<file path="src/rtl/mod_counter_if.sv">
// Signal bundle for mod_counter: control inputs from the master side,
// count and event flags back from the counter.
interface mod_counter_if #(
  parameter int WIDTH = 4
);
  logic             clr;
  logic             load;
  logic [WIDTH-1:0] load_val;
  logic             en;
  logic             up;
  logic             sat_mode;
  logic [WIDTH-1:0] cnt;
  logic             tc;
  logic             wrap;
  logic             sat_hit;
  logic             ovf;

  modport master (
    output clr, load, load_val, en, up, sat_mode,
    input  cnt, tc, wrap, sat_hit, ovf
  );

  modport slave (
    input  clr, load, load_val, en, up, sat_mode,
    output cnt, tc, wrap, sat_hit, ovf
  );
endinterface

</file>
<file path="src/rtl/mod_counter.sv">
// Modulo-(MAX+1) up/down counter with clear, clamped load, wrap/saturate
// mode, a terminal-count look-ahead and wrap/saturation/overflow flags.
module mod_counter #(
  parameter int          WIDTH = 4,
  parameter logic [31:0] MAX   = 15
) (
  input  logic           clk,
  input  logic           rst_n,
  mod_counter_if.slave   bus
);
  localparam logic [WIDTH-1:0] MAX_W = MAX[WIDTH-1:0];
  localparam logic [WIDTH-1:0] ONE_W = {{(WIDTH-1){1'b0}}, 1'b1};

  logic [WIDTH-1:0] cnt_reg;
  logic             wrap_reg;
  logic             sat_hit_reg;
  logic             ovf_reg;
  logic             at_max;
  logic             at_zero;

  assign at_max  = (cnt_reg == MAX_W);
  assign at_zero = (cnt_reg == '0);

  assign bus.cnt     = cnt_reg;
  assign bus.wrap    = wrap_reg;
  assign bus.sat_hit = sat_hit_reg;
  assign bus.ovf     = ovf_reg;
  assign bus.tc      = bus.en & ~bus.clr & ~bus.load &
                       ((bus.up & at_max) | (~bus.up & at_zero));

  // Steps are only taken strictly inside 0..MAX, so the +1/-1 can never
  // leave the range even when MAX fills the whole word.
  always_ff @(posedge clk or negedge rst_n) begin
    if (!rst_n) begin
      cnt_reg     <= '0;
      wrap_reg    <= 1'b0;
      sat_hit_reg <= 1'b0;
      ovf_reg     <= 1'b0;
    end else begin
      wrap_reg    <= 1'b0;
      sat_hit_reg <= 1'b0;
      if (bus.clr) begin
        cnt_reg <= '0;
        ovf_reg <= 1'b0;
      end else if (bus.load) begin
        cnt_reg <= (bus.load_val > MAX_W) ? MAX_W : bus.load_val;
      end else if (bus.en) begin
        if (bus.up) begin
          if (at_max) begin
            ovf_reg <= 1'b1;
            if (bus.sat_mode) begin
              sat_hit_reg <= 1'b1;
            end else begin
              cnt_reg  <= '0;
              wrap_reg <= 1'b1;
            end
          end else begin
            cnt_reg <= cnt_reg + ONE_W;
          end
        end else begin
          if (at_zero) begin
            ovf_reg <= 1'b1;
            if (bus.sat_mode) begin
              sat_hit_reg <= 1'b1;
            end else begin
              cnt_reg  <= MAX_W;
              wrap_reg <= 1'b1;
            end
          end else begin
            cnt_reg <= cnt_reg - ONE_W;
          end
        end
      end
    end
  end
endmodule

</file>
<file path="src/flat_wrapper.sv">
// flat-port wrapper written by rule: the top's interface ports become plain ports
module mod_counter_flat 
#(
  parameter int          WIDTH = 4,
  parameter logic [31:0] MAX   = 15
)
  (clk, rst_n, bus_clr, bus_load, bus_load_val, bus_en, bus_up, bus_sat_mode, bus_cnt, bus_tc, bus_wrap, bus_sat_hit, bus_ovf);
  mod_counter_if #(.WIDTH(WIDTH)) bus_i ();
  input  logic clk;
  input  logic rst_n;
  input wire logic [$bits(bus_i.clr)-1:0] bus_clr;
  input wire logic [$bits(bus_i.load)-1:0] bus_load;
  input wire logic [$bits(bus_i.load_val)-1:0] bus_load_val;
  input wire logic [$bits(bus_i.en)-1:0] bus_en;
  input wire logic [$bits(bus_i.up)-1:0] bus_up;
  input wire logic [$bits(bus_i.sat_mode)-1:0] bus_sat_mode;
  output wire logic [$bits(bus_i.cnt)-1:0] bus_cnt;
  output wire logic [$bits(bus_i.tc)-1:0] bus_tc;
  output wire logic [$bits(bus_i.wrap)-1:0] bus_wrap;
  output wire logic [$bits(bus_i.sat_hit)-1:0] bus_sat_hit;
  output wire logic [$bits(bus_i.ovf)-1:0] bus_ovf;
  assign bus_i.clr = bus_clr;
  assign bus_i.load = bus_load;
  assign bus_i.load_val = bus_load_val;
  assign bus_i.en = bus_en;
  assign bus_i.up = bus_up;
  assign bus_i.sat_mode = bus_sat_mode;
  assign bus_cnt = bus_i.cnt;
  assign bus_tc = bus_i.tc;
  assign bus_wrap = bus_i.wrap;
  assign bus_sat_hit = bus_i.sat_hit;
  assign bus_ovf = bus_i.ovf;
  mod_counter #(.WIDTH(WIDTH), .MAX(MAX)) u_core (.clk(clk), .rst_n(rst_n), .bus(bus_i));
endmodule
</file>
<file path="config.mk">
export PLATFORM = ihp-sg13g2
export DESIGN_NAME = mod_counter_flat
export DESIGN_NICKNAME = d
export VERILOG_FILES = /design/src/rtl/mod_counter_if.sv /design/src/rtl/mod_counter.sv /design/src/flat_wrapper.sv
export SDC_FILE = /design/constraint.sdc
export NUM_CORES = 1
export LEC_CHECK = 0
export BUFFER_PORTS_ARGS = -buffer_cell sg13g2_buf_2
export CORE_AREA = 20 20 83 86
export DETAILED_ROUTE_END_ITERATION = 16
export DIE_AREA = 0 0 103 106
export PLACE_DENSITY = 0.51
export SYNTH_ARGS = -nofsm -noshare
export SYNTH_HDL_FRONTEND = slang
export SYNTH_SLANG_ARGS = --single-unit
</file>
<file path="constraint.sdc">
create_clock -name clk -period 3 [get_ports clk]
set_input_delay 0 -clock clk [delete_from_list [all_inputs] [get_ports clk]]
set_output_delay 0 -clock clk [all_outputs]
set_load 0.02 [all_outputs]
</file>
<file path="ihp-sg13g2_excerpts/config.mk">
# Excerpt of ihp-sg13g2/config.mk
# The design's config.mk overrides what is set with ?=.
export DONT_USE_CELLS += \
sg13g2_lgcp_1 \
sg13g2_sighold \
sg13g2_slgcp_1 \
sg13g2_dfrbp_2
export IO_PLACER_V ?= Metal2
export IO_PLACER_H ?= Metal3
export CORE_MARGIN ?= 17.5
export PLACE_DENSITY ?= 0.65
export MIN_ROUTING_LAYER    ?= Metal2
export MAX_ROUTING_LAYER    ?= Metal5
</file>
<file path="ihp-sg13g2_excerpts/tech.lef">
# Excerpt of ihp-sg13g2/lef/sg13g2_tech.lef
LAYER Metal1
  TYPE ROUTING ;
  DIRECTION HORIZONTAL ;
  PITCH 0.42 ;
  WIDTH 0.16 ;
END Metal1
LAYER Metal2
  TYPE ROUTING ;
  DIRECTION VERTICAL ;
  PITCH 0.48 ;
  WIDTH 0.20 ;
END Metal2
LAYER Metal3
  TYPE ROUTING ;
  DIRECTION HORIZONTAL ;
  PITCH 0.42 ;
  WIDTH 0.20 ;
END Metal3
LAYER Metal4
  TYPE ROUTING ;
  DIRECTION VERTICAL ;
  PITCH 0.48 ;
  WIDTH 0.20 ;
END Metal4
LAYER Metal5
  TYPE ROUTING ;
  DIRECTION HORIZONTAL ;
  PITCH 0.42 ;
  WIDTH 0.20 ;
END Metal5
# Excerpt of ihp-sg13g2/lef/sg13g2_stdcell.lef
SITE CoreSite
  CLASS CORE ;
  SIZE 0.48 BY 3.78 ;
END CoreSite
</file>
<file path="ihp-sg13g2_excerpts/setRC.tcl">
# Excerpt of ihp-sg13g2/setRC.tcl
# kohm/um and pF/um, for estimates until the routed wires are extracted.
set_layer_rc -layer Metal2 -resistance 2.53519E-03 -capacitance 1.69121E-04
set_layer_rc -layer Metal3 -resistance 1.54329E-03 -capacitance 1.82832E-04
set_layer_rc -layer Metal4 -resistance 6.31424E-04 -capacitance 1.66454E-04
set_layer_rc -layer Metal5 -resistance 6.84051E-04 -capacitance 8.57431E-05
set_wire_rc -signal -resistance 2.07259E-03 -capacitance 1.73072E-04
set_wire_rc -clock -resistance 2.48603E-03 -capacitance 1.44812E-04
</file>
<file path="ihp-sg13g2_excerpts/cells.lib">
/* An excerpt, not the whole library; the values are those that the flow read. It holds, for a
   selection of cell families, the type with the most total area after synthesis of the first run.
   Some cells of the worst setup path after synthesis of the first run are included. Delay tables
   are given for some arcs of that path, cut to the rows and columns near its slews and loads. Other
   cells, attributes and tables are omitted. */
/* ihp-sg13g2/lib/sg13g2_stdcell_typ_1p20V_25C.lib */
library (sg13g2_stdcell_typ_1p20V_25C) {
  delay_model : table_lookup;
  capacitive_load_unit (1,pf);
  leakage_power_unit : "1pW";
  time_unit : "1ns";
  voltage_unit : "1V";
  input_threshold_pct_fall : 50;
  input_threshold_pct_rise : 50;
  nom_temperature : 25;
  nom_voltage : 1.2;
  output_threshold_pct_fall : 50;
  output_threshold_pct_rise : 50;
  slew_lower_threshold_pct_fall : 20;
  slew_lower_threshold_pct_rise : 20;
  slew_upper_threshold_pct_fall : 80;
  slew_upper_threshold_pct_rise : 80;
  operating_conditions (sg13g2_stdcell_typ_1p20V_25C) {
    process : 1;
    temperature : 25;
    voltage : 1.2;
  }
  lu_table_template (TIMING_DELAY_7x7ds1) {
    variable_1 : input_net_transition;
    variable_2 : total_output_net_capacitance;
  }
  cell (sg13g2_a21oi_1) {
    area : 9.072;
    cell_leakage_power : 114.477;
    pin (Y) {
      direction : "output";
      function : "!((A1*A2)+B1)";
    }
    pin (A1) {
      direction : "input";
      capacitance : 0.00301392;
      rise_capacitance : 0.00298592;
      fall_capacitance : 0.00304192;
    }
    pin (A2) {
      direction : "input";
      capacitance : 0.00304949;
      rise_capacitance : 0.00309582;
      fall_capacitance : 0.00300316;
    }
    pin (B1) {
      direction : "input";
      capacitance : 0.00287829;
      rise_capacitance : 0.0029488;
      fall_capacitance : 0.00280779;
    }
  }
  cell (sg13g2_and4_1) {
    area : 14.5152;
    cell_leakage_power : 151.909;
    pin (X) {
      direction : "output";
      function : "(A*B*C*D)";
    }
    pin (A) {
      direction : "input";
      capacitance : 0.00236977;
      rise_capacitance : 0.0023564;
      fall_capacitance : 0.00238314;
    }
    pin (B) {
      direction : "input";
      capacitance : 0.00249579;
      rise_capacitance : 0.00253026;
      fall_capacitance : 0.00246131;
    }
    pin (C) {
      direction : "input";
      capacitance : 0.00249119;
      rise_capacitance : 0.00253497;
      fall_capacitance : 0.00244741;
    }
    pin (D) {
      direction : "input";
      capacitance : 0.00249915;
      rise_capacitance : 0.00255237;
      fall_capacitance : 0.00244592;
    }
  }
  cell (sg13g2_buf_8) {
    area : 23.5872;
    pin (X) {
      direction : "output";
      function : "A";
      timing () {
        related_pin : "A";
        timing_sense : positive_unate;
        timing_type : combinational;
        cell_fall (TIMING_DELAY_7x7ds1) {
          index_1 ("0.0186, 0.0966");
          index_2 ("0.001, 0.1872, 0.312");
          values ( \
            "0.0630408, 0.128584, 0.164302", \
            "0.100198, 0.166951, 0.202729" \
          );
        }
      }
    }
    pin (A) {
      direction : "input";
      capacitance : 0.00856578;
      rise_capacitance : 0.00870885;
      fall_capacitance : 0.00842272;
    }
  }
  cell (sg13g2_dfrbpq_1) {
    area : 48.9888;
    cell_leakage_power : 510.516;
    pin (Q) {
      direction : "output";
      function : "IQ";
      timing () {
        related_pin : "CLK";
        timing_sense : non_unate;
        timing_type : rising_edge;
        cell_fall (TIMING_DELAY_7x7ds1) {
          index_1 ("0.0186, 0.0966");
          index_2 ("0.001, 0.0234, 0.039, 0.0648");
          values ( \
            "0.154285, 0.209118, 0.243731, 0.300859", \
            "0.191894, 0.246853, 0.281603, 0.338701" \
          );
        }
      }
    }
    pin (CLK) {
      direction : "input";
      capacitance : 0.00276968;
      rise_capacitance : 0.00296935;
      fall_capacitance : 0.00253673;
    }
    pin (D) {
      direction : "input";
      capacitance : 0.00141962;
      rise_capacitance : 0.00140953;
      fall_capacitance : 0.00142972;
    }
    pin (RESET_B) {
      direction : "input";
      capacitance : 0.00508666;
      rise_capacitance : 0.00509659;
      fall_capacitance : 0.00507838;
    }
    ff (IQ,IQN) {
      clear : "RESET_B'";
      clocked_on : "CLK";
      next_state : "D";
    }
  }
  cell (sg13g2_mux2_1) {
    area : 18.144;
    pin (X) {
      direction : "output";
      function : "(!S*A0)+(S*A1)";
      timing () {
        related_pin : "A0";
        timing_sense : positive_unate;
        timing_type : combinational;
        cell_fall (TIMING_DELAY_7x7ds1) {
          index_1 ("0.0186, 0.0966");
          index_2 ("0.001, 0.0234, 0.039");
          values ( \
            "0.0971854, 0.171616, 0.209093", \
            "0.128783, 0.204304, 0.241968" \
          );
        }
      }
    }
    pin (A0) {
      direction : "input";
      capacitance : 0.00278055;
      rise_capacitance : 0.00282301;
      fall_capacitance : 0.00273808;
    }
    pin (A1) {
      direction : "input";
      capacitance : 0.00288461;
      rise_capacitance : 0.0029269;
      fall_capacitance : 0.00284232;
    }
    pin (S) {
      direction : "input";
      capacitance : 0.00505031;
      rise_capacitance : 0.00509659;
      fall_capacitance : 0.00500403;
    }
  }
  cell (sg13g2_nor2b_1) {
    area : 9.072;
    pin (Y) {
      direction : "output";
      function : "!(A+!B_N)";
      timing () {
        related_pin : "B_N";
        timing_sense : positive_unate;
        timing_type : combinational;
        cell_rise (TIMING_DELAY_7x7ds1) {
          index_1 ("0.0966, 0.174, 0.3294");
          index_2 ("0.001, 0.0234");
          values ( \
            "0.105429, 0.236985", \
            "0.126989, 0.258726", \
            "0.15766, 0.290193" \
          );
        }
      }
    }
    pin (A) {
      direction : "input";
      capacitance : 0.00292348;
      rise_capacitance : 0.00299738;
      fall_capacitance : 0.00284958;
    }
    pin (B_N) {
      direction : "input";
      capacitance : 0.00226593;
      rise_capacitance : 0.00229613;
      fall_capacitance : 0.00223574;
    }
  }
  cell (sg13g2_nor4_2) {
    area : 21.7728;
    cell_leakage_power : 199.535;
    pin (Y) {
      direction : "output";
      function : "!(A+B+C+D)";
    }
    pin (A) {
      direction : "input";
      capacitance : 0.00575888;
      rise_capacitance : 0.00569235;
      fall_capacitance : 0.0058254;
    }
    pin (B) {
      direction : "input";
      capacitance : 0.00571716;
      rise_capacitance : 0.00569981;
      fall_capacitance : 0.0057345;
    }
    pin (C) {
      direction : "input";
      capacitance : 0.00567206;
      rise_capacitance : 0.00570015;
      fall_capacitance : 0.00564397;
    }
    pin (D) {
      direction : "input";
      capacitance : 0.00553397;
      rise_capacitance : 0.00571868;
      fall_capacitance : 0.00534926;
    }
  }
  cell (sg13g2_o21ai_1) {
    area : 9.072;
    cell_leakage_power : 126.64;
    pin (Y) {
      direction : "output";
      function : "!((A1+A2)*B1)";
    }
    pin (A1) {
      direction : "input";
      capacitance : 0.00337155;
      rise_capacitance : 0.00346418;
      fall_capacitance : 0.00327892;
    }
    pin (A2) {
      direction : "input";
      capacitance : 0.0033406;
      rise_capacitance : 0.00352754;
      fall_capacitance : 0.00315366;
    }
    pin (B1) {
      direction : "input";
      capacitance : 0.00320963;
      rise_capacitance : 0.00329962;
      fall_capacitance : 0.00311964;
    }
  }
  cell (sg13g2_or4_1) {
    area : 14.5152;
    pin (X) {
      direction : "output";
      function : "(A+B+C+D)";
      timing () {
        related_pin : "A";
        timing_sense : positive_unate;
        timing_type : combinational;
        cell_fall (TIMING_DELAY_7x7ds1) {
          index_1 ("0.0186, 0.0966");
          index_2 ("0.001, 0.0234");
          values ( \
            "0.186325, 0.273292", \
            "0.21251, 0.299456" \
          );
        }
      }
    }
    pin (A) {
      direction : "input";
      capacitance : 0.00258785;
      rise_capacitance : 0.00260102;
      fall_capacitance : 0.00257468;
    }
    pin (B) {
      direction : "input";
      capacitance : 0.00249715;
      rise_capacitance : 0.00253225;
      fall_capacitance : 0.00246206;
    }
    pin (C) {
      direction : "input";
      capacitance : 0.00246439;
      rise_capacitance : 0.00251537;
      fall_capacitance : 0.00241342;
    }
    pin (D) {
      direction : "input";
      capacitance : 0.00238229;
      rise_capacitance : 0.00248657;
      fall_capacitance : 0.00227801;
    }
  }
}
</file>
# The excerpt's cells in the synthesized netlist of the first run

Cells by type:

| library cell                  | number | area (um2) |
|---|---|---|
| dfrbpq_1                      | 7      | 342.9 |
| and4_1                        | 3      | 43.5 |
| nor4_2                        | 2      | 43.5 |
| a21oi_1                       | 4      | 36.3 |
| o21ai_1                       | 4      | 36.3 |
| buf_8                         | 1      | 23.6 |
| mux2_1                        | 1      | 18.1 |
| nor2b_1                       | 2      | 18.1 |
| or4_1                         | 1      | 14.5 |
| types not in the excerpt (14) | 23     | 226.8 |
| total                         | 48     | 803.7 |

# Worst setup path after synthesis of the first run, arc by arc

Ideal clock, no wire load.

Path type: reg-to-reg
Clock arrival at the launching flip-flop: 0.0000 ns

Arc by arc:

| library cell | arc      | edges        | input slew (ns) | fanout | output load (pF) | cell delay (ns) |
|---|---|---|---|---|---|---|
| dfrbpq_1     | CLK to Q | rise to fall | 0.0000          | 2      | 0.0284           | 0.2112 |
| buf_8        | A to X   | fall to fall | 0.0936          | 8      | 0.0281           | 0.1085 |
| or4_1        | A to X   | fall to fall | 0.0285          | 3      | 0.0090           | 0.2208 |
| mux2_1       | A0 to X  | fall to fall | 0.0616          | 1      | 0.0058           | 0.1305 |
| nor3_2       | B to Y   | fall to rise | 0.0468          | 4      | 0.0276           | 0.1933 |
| nor2b_1      | B_N to Y | rise to rise | 0.2080          | 1      | 0.0014           | 0.1361 |

Arrival: 1.0005 ns
Data required time: 2.8799 ns
Slack: 1.8794 ns

==> results.json, run 1 <==
{
  "cts_setup_buffers": 0,
  "min_from": "bus_sat_mode",
  "setup_ws_ps": 1816,
  "worst_slew_pin_slew_ps": 319.4,
  "post-place-ws_ps": 1822,
  "r2r-start": "u_core.bus.cnt[0]$_DFFE_PN0P_",
  "clockRootBuffer": "buf_2",
  "p_seq_frac": 0.636,
  "wl_metal3_um": 865,
  "via_count": 412,
  "finalCritPeriodShare": 0.3946,
  "yosysSeqAreaShare": 0.4267,
  "clock_latency_ps": 150,
  "wirelength_um": 1873,
  "design_area_um2": 990.7,
  "ant_nets": 0,
  "cp_max_fo": 8,
  "cp.arrival_ps": 1180,
  "hold_viol_final": 0,
  "cts_tree": "done",
  "fin_nets": 83,
  "syn_inst": 48,
  "core_area_mm2": 0.003774,
  "power_density_mw_per_mm2": 213.4,
  "synth.area.mux_share": 0.02257,
  "gp_congestion": 0.4956,
  "dieArea_mm2": 0.01092,
  "whs_path_depth": 2,
  "synth_area_leaders": "dfrbpq_1 (43%), and4_1 (5.4%), nor4_2 (5.4%)",
  "critPathKind": "reg2out",
  "route.metal4.wl_um": 13,
  "slowest_stage": "nand4_1",
  "syn_nets": 59,
  "synth.most_common_cell": "dfrbpq_1",
  "htreeDepth": 1,
  "synth_top_flop_cell": "dfrbpq_1",
  "grt_setup_unrepaired": "no",
  "worstPathRequired_ps": 3000,
  "synth_cell_type_count": 23,
  "largest_reg_flops": 4,
  "switchingPower_uw": 44.02,
  "total_power_uw": 211.4,
  "dpl.hpwl_um": 1509,
  "setup_viol": 0,
  "timing.slew.headroom": 0.8726,
  "track_usage": 0.02649,
  "fanout_violations": 0,
  "clk_pin_slew_worst_paths_ps": 50,
  "n_antenna_cell": 0,
  "finalSetupTns_ps": 0,
  "clkPwrFrac": 0.203,
  "drv_cap": 0,
  "synth_xor_area_frac": 0.03612,
  "vdd_drop_max_mv": 0.2891,
  "multi_input_area_um2": 420.9,
  "p_int_uw": 167.2,
  "synth_comb_area_leader": "simple AND/OR/NAND/NOR gates",
  "endpoint_kind": "output port",
  "row_count": 16,
  "grt_antenna_before_repair": 0,
  "area_growth_pct": 23.25,
  "p_leak_uw": 0.1753,
  "fin_skew_ps": 4.943,
  "rr_worst_depth": 5,
  "synth_compound_area_frac": 0.1535,
  "outcome": "completed",
  "p_comb_frac": 0.161,
  "cts_buffer_depth": 2,
  "final_max_slew_viol_count": 0,
  "r2r_setup_slack_ps": 1820,
  "wl_per_cell_um": 26.38,
  "cpPeakStageDelay_ps": 210,
  "avgSynthCellArea_um2": 16.75,
  "boundaryPins": 19,
  "synth_area_um2": 803.8,
  "hold_class": "in2reg",
  "grt_pass1_wl_um": 3009,
  "startpoint_type": "register",
  "post_dp_cell_area_um2": 958.0,
  "netlist.area_leader.share": 0.4267,
  "netSwitchingFraction": 0.2082,
  "yosys.area_share.simple": 0.3115,
  "ff_latch_area_um2": 342.9,
  "fin_crit_ps": 1184,
  "clock_sinks": 7,
  "die_w_um": 103,
  "yosysWarningCount": 1,
  "tap_cells": 0,
  "io_buffers": 18,
  "via_per_inst": 5.803,
  "die_h_um": 106,
  "synth.largest_area_cell": "dfrbpq_1",
  "drive_above_1_share": 0.3380,
  "max_freq_mhz": 844.8,
  "fillers": 273,
  "holdPathEnd": "u_core.bus.wrap$_DFF_PN0_",
  "reg2reg_to": "u_core.bus.cnt[1]$_DFFE_PN0P_",
  "grt_pass1_vias": 433,
  "synth_commonest_cells": "dfrbpq_1 (7), a21oi_1 (4), o21ai_1 (4)",
  "path_cells": "buf_1 -> nand4_1 -> mux2_1 -> nor3_2 -> buf_2",
  "routed.top_layer": "Metal4",
  "cts_inserted_buffers": 3,
  "grt-ovfl-total": 0,
  "stdcell_count": 71,
  "yosys_register_bits": 7,
  "cts_resized": 0,
  "drt_iter0_drc": 17,
  "holdBufCountCts": 0,
  "dr.pass1.iters": 4,
  "grt_max_degree": 9,
  "start_util": 0.2130,
  "wl_metal2_um": 993,
  "drc_errors": 0,
  "place_inst": 67
}
[layout by cell type (no fill, tap or decap)]
cell type  synthesis  final
a21o_1             2      2
a21oi_1            4      4
a221oi_1           1      1
a22oi_1            1      1
and2_1             2      2
and4_1             3      3
buf_1              0      2
buf_2              0     21
dfrbpq_1           7      7
inv_1              3      4
mux2_1             1      1
nand2_1            1      1
nand2b_1           1      1
nand3_1            1      1
nand4_1            1      1
nor2_1             3      3
nor2b_1            2      2
nor3_2             1      1
nor4_1             1      1
nor4_2             2      2
o21ai_1            4      4
or2_1              3      3
or4_1              1      1
xnor2_1            2      2
[metrics by stage]
| step | util | hold slack (ps) |
|---|---|---|
| 2_1_floorplan | - | 48.18 |
| 3_3_place_gp | 0.2538 | 165.4 |
| 3_5_place_dp | 0.2538 | 169.0 |
| 4_1_cts | 0.2625 | 6.758 |
| 5_1_grt | 0.2625 | 5.783 |
| 6_report | 0.2625 | 9.301 |
[power groups by stage]
| stage | registers, uW | logic (uW) | clock network (uW) |
|---|---|---|---|
| after global routing | 135 | 38.0 | 50.6 |
| after CTS | 134 | 34.4 | 44.6 |
| final | 134 | 34.0 | 43.0 |
| after floorplan | 139 | 17.5 | 0 |
| after detailed placement | 136 | 34.4 | 0 |
| after global placement | 136 | 34.0 | 0 |
[layout make-up]
cell class,count,share of cell area
sequential,7,0.3462
clock buffer,3,0.02747
timing repair buffer,20,0.1795
inverter,3,0.01648
multi-input combinational,37,0.4249
clock inverter,1,0.005495
[worst max-delay path by stage]
stage	startpoint	to	slack, ps	depth (start not counted)
finish	u_core.bus.cnt[0]$_DFFE_PN0P_	bus_tc	1820	5
detailed placement	u_core.bus.cnt[0]$_DFFE_PN0P_	u_core.bus.cnt[2]$_DFFE_PN0P_	1820	5
floorplan	u_core.bus.cnt[0]$_DFFE_PN0P_	u_core.bus.wrap$_DFF_PN0_	1880	5
global placement	u_core.bus.cnt[0]$_DFFE_PN0P_	u_core.bus.cnt[2]$_DFFE_PN0P_	1840	5
CTS	u_core.bus.cnt[0]$_DFFE_PN0P_	bus_tc	1810	5
global route	u_core.bus.cnt[0]$_DFFE_PN0P_	u_core.bus.cnt[1]$_DFFE_PN0P_	1680	5
[critical path, delay by kind of cell (launching register included)]
family,cells,cell delay [ps]
muxes,1,180
buffers and inverters,2,310
DFF,1,190
and+or+nand+nor,2,350
[layer usage]
metal / vias to the layer above / global-route usage
Metal1: 226 / -
Metal2: 184 / 0.07080
Metal3: 2 / 0.03983
Metal4: 0 / 0
Metal5: - / 0
[cell families (layout without fill, tap and decap cells)]
kind of cell	Yosys count	count (layout)
flops	7	7
mux	1	1
xor+xnor	2	2
compound gates	12	12
buf+inv	4	27
simple gates	22	22
(Power assumes the default switching activity.)
==> run 2, diff against run 1 <==
--- a/config.mk
+++ b/config.mk
@@ -5,6 +5,7 @@
 export SDC_FILE = /design/constraint.sdc
 export NUM_CORES = 1
 export LEC_CHECK = 0
+export ABC_AREA = 1
 export BUFFER_PORTS_ARGS = -buffer_cell sg13g2_buf_2
 export CORE_AREA = 20 20 83 86
 export DETAILED_ROUTE_END_ITERATION = 16
==> constraint.sdc (replaced) <==
create_clock -name clk -period 1.1 [get_ports clk]
set_input_delay 0 -clock clk [delete_from_list [all_inputs] [get_ports clk]]
set_output_delay 0 -clock clk [all_outputs]
set_load 0.02 [all_outputs]
==> run 2 against run 1 <==
- total power increased to 2.9 times the previous value
- register-to-register slack got worse by 1700 ps
- utilization increased by 1.4 points
- design area increased by 5.3%
- largest power group unchanged
- largest cell class unchanged
- hold slack improved by 77 ps
- sequential power increased to 2.9 times the previous value
- clock skew decreased by 0.54 ps
- synthesized area decreased by 0.68%
- sequential share of layout area decreased by 1.6 points
- first-iteration DRC count increased by 41%
- final cell count increased by 21%
==> results.json, run 2 <==
{
  "outcome": "completed",
  "row_count": 16,
  "fin_skew_ps": 4.403,
  "finalCritPeriodShare": 0.9148,
  "clock_sinks": 7,
  "core_area_mm2": 0.003774,
  "n_antenna_cell": 0,
  "grt-ovfl-total": 0,
  "grt_pass1_wl_um": 2908,
  "cts_tree": "done",
  "drive_above_1_share": 0.3721,
  "clockRootBuffer": "buf_2",
  "avgSynthCellArea_um2": 13.53,
  "cts_buffer_depth": 2,
  "hold_class": "in2async",
  "synth.largest_area_cell": "dfrbpq_1",
  "yosys_register_bits": 7,
  "gp_congestion": 0.5143,
  "wl_per_cell_um": 20.77,
  "fanout_violations": 0,
  "total_power_uw": 618.0,
  "worstPathRequired_ps": 1100,
  "p_leak_uw": 0.1743,
  "endpoint_kind": "output port",
  "clock_latency_ps": 150,
  "die_h_um": 106,
  "fin_nets": 98,
  "grt_pass1_vias": 466,
  "area_growth_pct": 30.68,
  "via_count": 433,
  "synth_area_leaders": "dfrbpq_1 (43%), nand3_1 (15%), nand2_1 (14%)",
  "final_max_slew_viol_count": 0,
  "synth_cell_type_count": 15,
  "largest_reg_flops": 4,
  "reg2reg_to": "u_core.bus.cnt[3]$_DFFE_PN0P_",
  "tap_cells": 0,
  "netlist.area_leader.share": 0.4295,
  "track_usage": 0.02505,
  "cp.arrival_ps": 1010,
  "fillers": 270,
  "start_util": 0.2115,
  "final_common_cell": "buf_2",
  "rr_worst_depth": 9,
  "syn_nets": 70,
  "die_w_um": 103,
  "finalSetupTns_ps": 0,
  "grt_max_degree": 8,
  "via_per_inst": 5.035,
  "yosysWarningCount": 1,
  "ant_nets": 0,
  "vdd_drop_max_mv": 3.072,
  "drv_cap": 0,
  "grt_antenna_before_repair": 0,
  "drc_errors": 0,
  "drt_iter0_drc": 24,
  "setup_ws_ps": 93.77,
  "wirelength_um": 1786,
  "syn_inst": 59,
  "cp_max_fo": 4,
  "synth.most_common_cell": "nand2_1",
  "synth_area_um2": 798.3,
  "critPathKind": "reg2out",
  "power_density_mw_per_mm2": 592.3,
  "post-place-ws_ps": 121.4,
  "io_buffers": 18,
  "max_freq_mhz": 993.8,
  "r2r-start": "u_core.bus.cnt[1]$_DFFE_PN0P_",
  "most-common-layout-cells": "buf_2 (22), nand2_1 (15), nand3_1 (13), inv_1 (6), dfrbpq_1 (6)",
  "dpl.hpwl_um": 1501,
  "fin_crit_ps": 1006,
  "startpoint_type": "register",
  "hold_viol_final": 0,
  "worst_slew_pin_slew_ps": 141.3,
  "r2r_setup_slack_ps": 120,
  "clk_pin_slew_worst_paths_ps": 50,
  "setup_viol": 0,
  "htreeDepth": 1,
  "yosysSeqAreaShare": 0.4295,
  "timing.slew.headroom": 0.9436,
  "cts_inserted_buffers": 3,
  "synth_commonest_cells": "nand2_1 (15), nand3_1 (13), dfrbpq_1 (7)",
  "dr.pass1.iters": 4,
  "synth_top_flop_cell": "dfrbpq_1",
  "dieArea_mm2": 0.01092,
  "boundaryPins": 19
}
==> run 2: cell count changes in the layout (fill, tap and decap cells not counted), sizes merged, moves of 3 or more <==
cell	change
nand2	+18
nand3	+12
inv	+4
a21oi	-3
and4	-3
nor4	-3
or2	-3
==> run 2: how the worst max path moves through the flow <==
stage	startpoint	endpoint	slack, ps	cells after the start
4_1_cts	u_core.bus.cnt[0]$_DFFE_PN0P_	bus_tc	40	7
3_5_place_dp	u_core.bus.cnt[0]$_DFFE_PN0P_	u_core.bus.cnt[2]$_DFFE_PN0P_	120	8
3_3_place_gp	u_core.bus.cnt[0]$_DFFE_PN0P_	u_core.bus.cnt[2]$_DFFE_PN0P_	130	9
5_1_grt	u_core.bus.cnt[1]$_DFFE_PN0P_	bus_tc	-20	8
6_report	u_core.bus.cnt[1]$_DFFE_PN0P_	bus_tc	90	8
2_1_floorplan	u_core.bus.cnt[0]$_DFFE_PN0P_	u_core.bus.ovf$_DFFE_PN0P_	130	7
==> run 2: per-layer routing <==
layer	wire length [um]	share of wire	global-route usage	vias to the layer above
Metal5	0	0	0	-
Metal4	14	0.0078	0	0
Metal3	770	0.43	0.04049	4
Metal2	1001	0.56	0.06299	179
Metal1	-	-	-	250
==> run 2: cells by family after synthesis <==
family	Yosys count	share of synthesized area
AOI/OAI and AO/OA	5	0.06136
xor gates and xnor gates	1	0.01818
buffers and inverters	7	0.06591
DFF	7	0.4295
and+or+nand+nor	39	0.4250
==> run 2: timing repair <==
action	4_1_cts	5_1_grt
setup buffers	0	2
hold buffers	1	0
gates resized for setup	0	1
setup endpoints to repair	0	4
hold endpoints to repair	1	0
==> run 2: through the flow <==
| step | utilization | cell area, um^2 | hold slack (ps) | std cells |
|---|---|---|---|---|
| after global placement | 0.2587 | 976.1 | 135.9 | 79 |
| after detailed placement | 0.2587 | 976.1 | 134.6 | 79 |
| after global routing | 0.2764 | 1043 | 81.23 | 86 |
| after CTS | 0.2716 | 1025 | 73.63 | 84 |
| after floorplan | - | 798.3 | 55.85 | 59 |
| final | 0.2764 | 1043 | 86.51 | 86 |
==> run 2: final cells by class <==
type                            instances  area [um^2]  share of cell area
Multi-Input combinational cell         45        402.8              0.3861
Timing Repair Buffer                   23        210.5              0.2017
Sequential cell                         7        344.7              0.3304
Clock inverter                          1        5.443            0.005217
Clock buffer                            3        27.22             0.02609
Inverter                                7        52.62             0.05043
==> run 2: power by group <==
part	internal [uW]	switching (uW)
clock	56.4	54.6
sequential	370	12.3
combinational	52.4	71.6
==> run 2: worst max-delay path, cell delays in order, from the launching register on <==
cell      delay (ps)
dfrbpq_1         230
nand2_1          100
nor2_2            90
nand2_2           70
nand2_1           50
nand4_1           90
buf_2            110
inv_2             30
buf_2             90
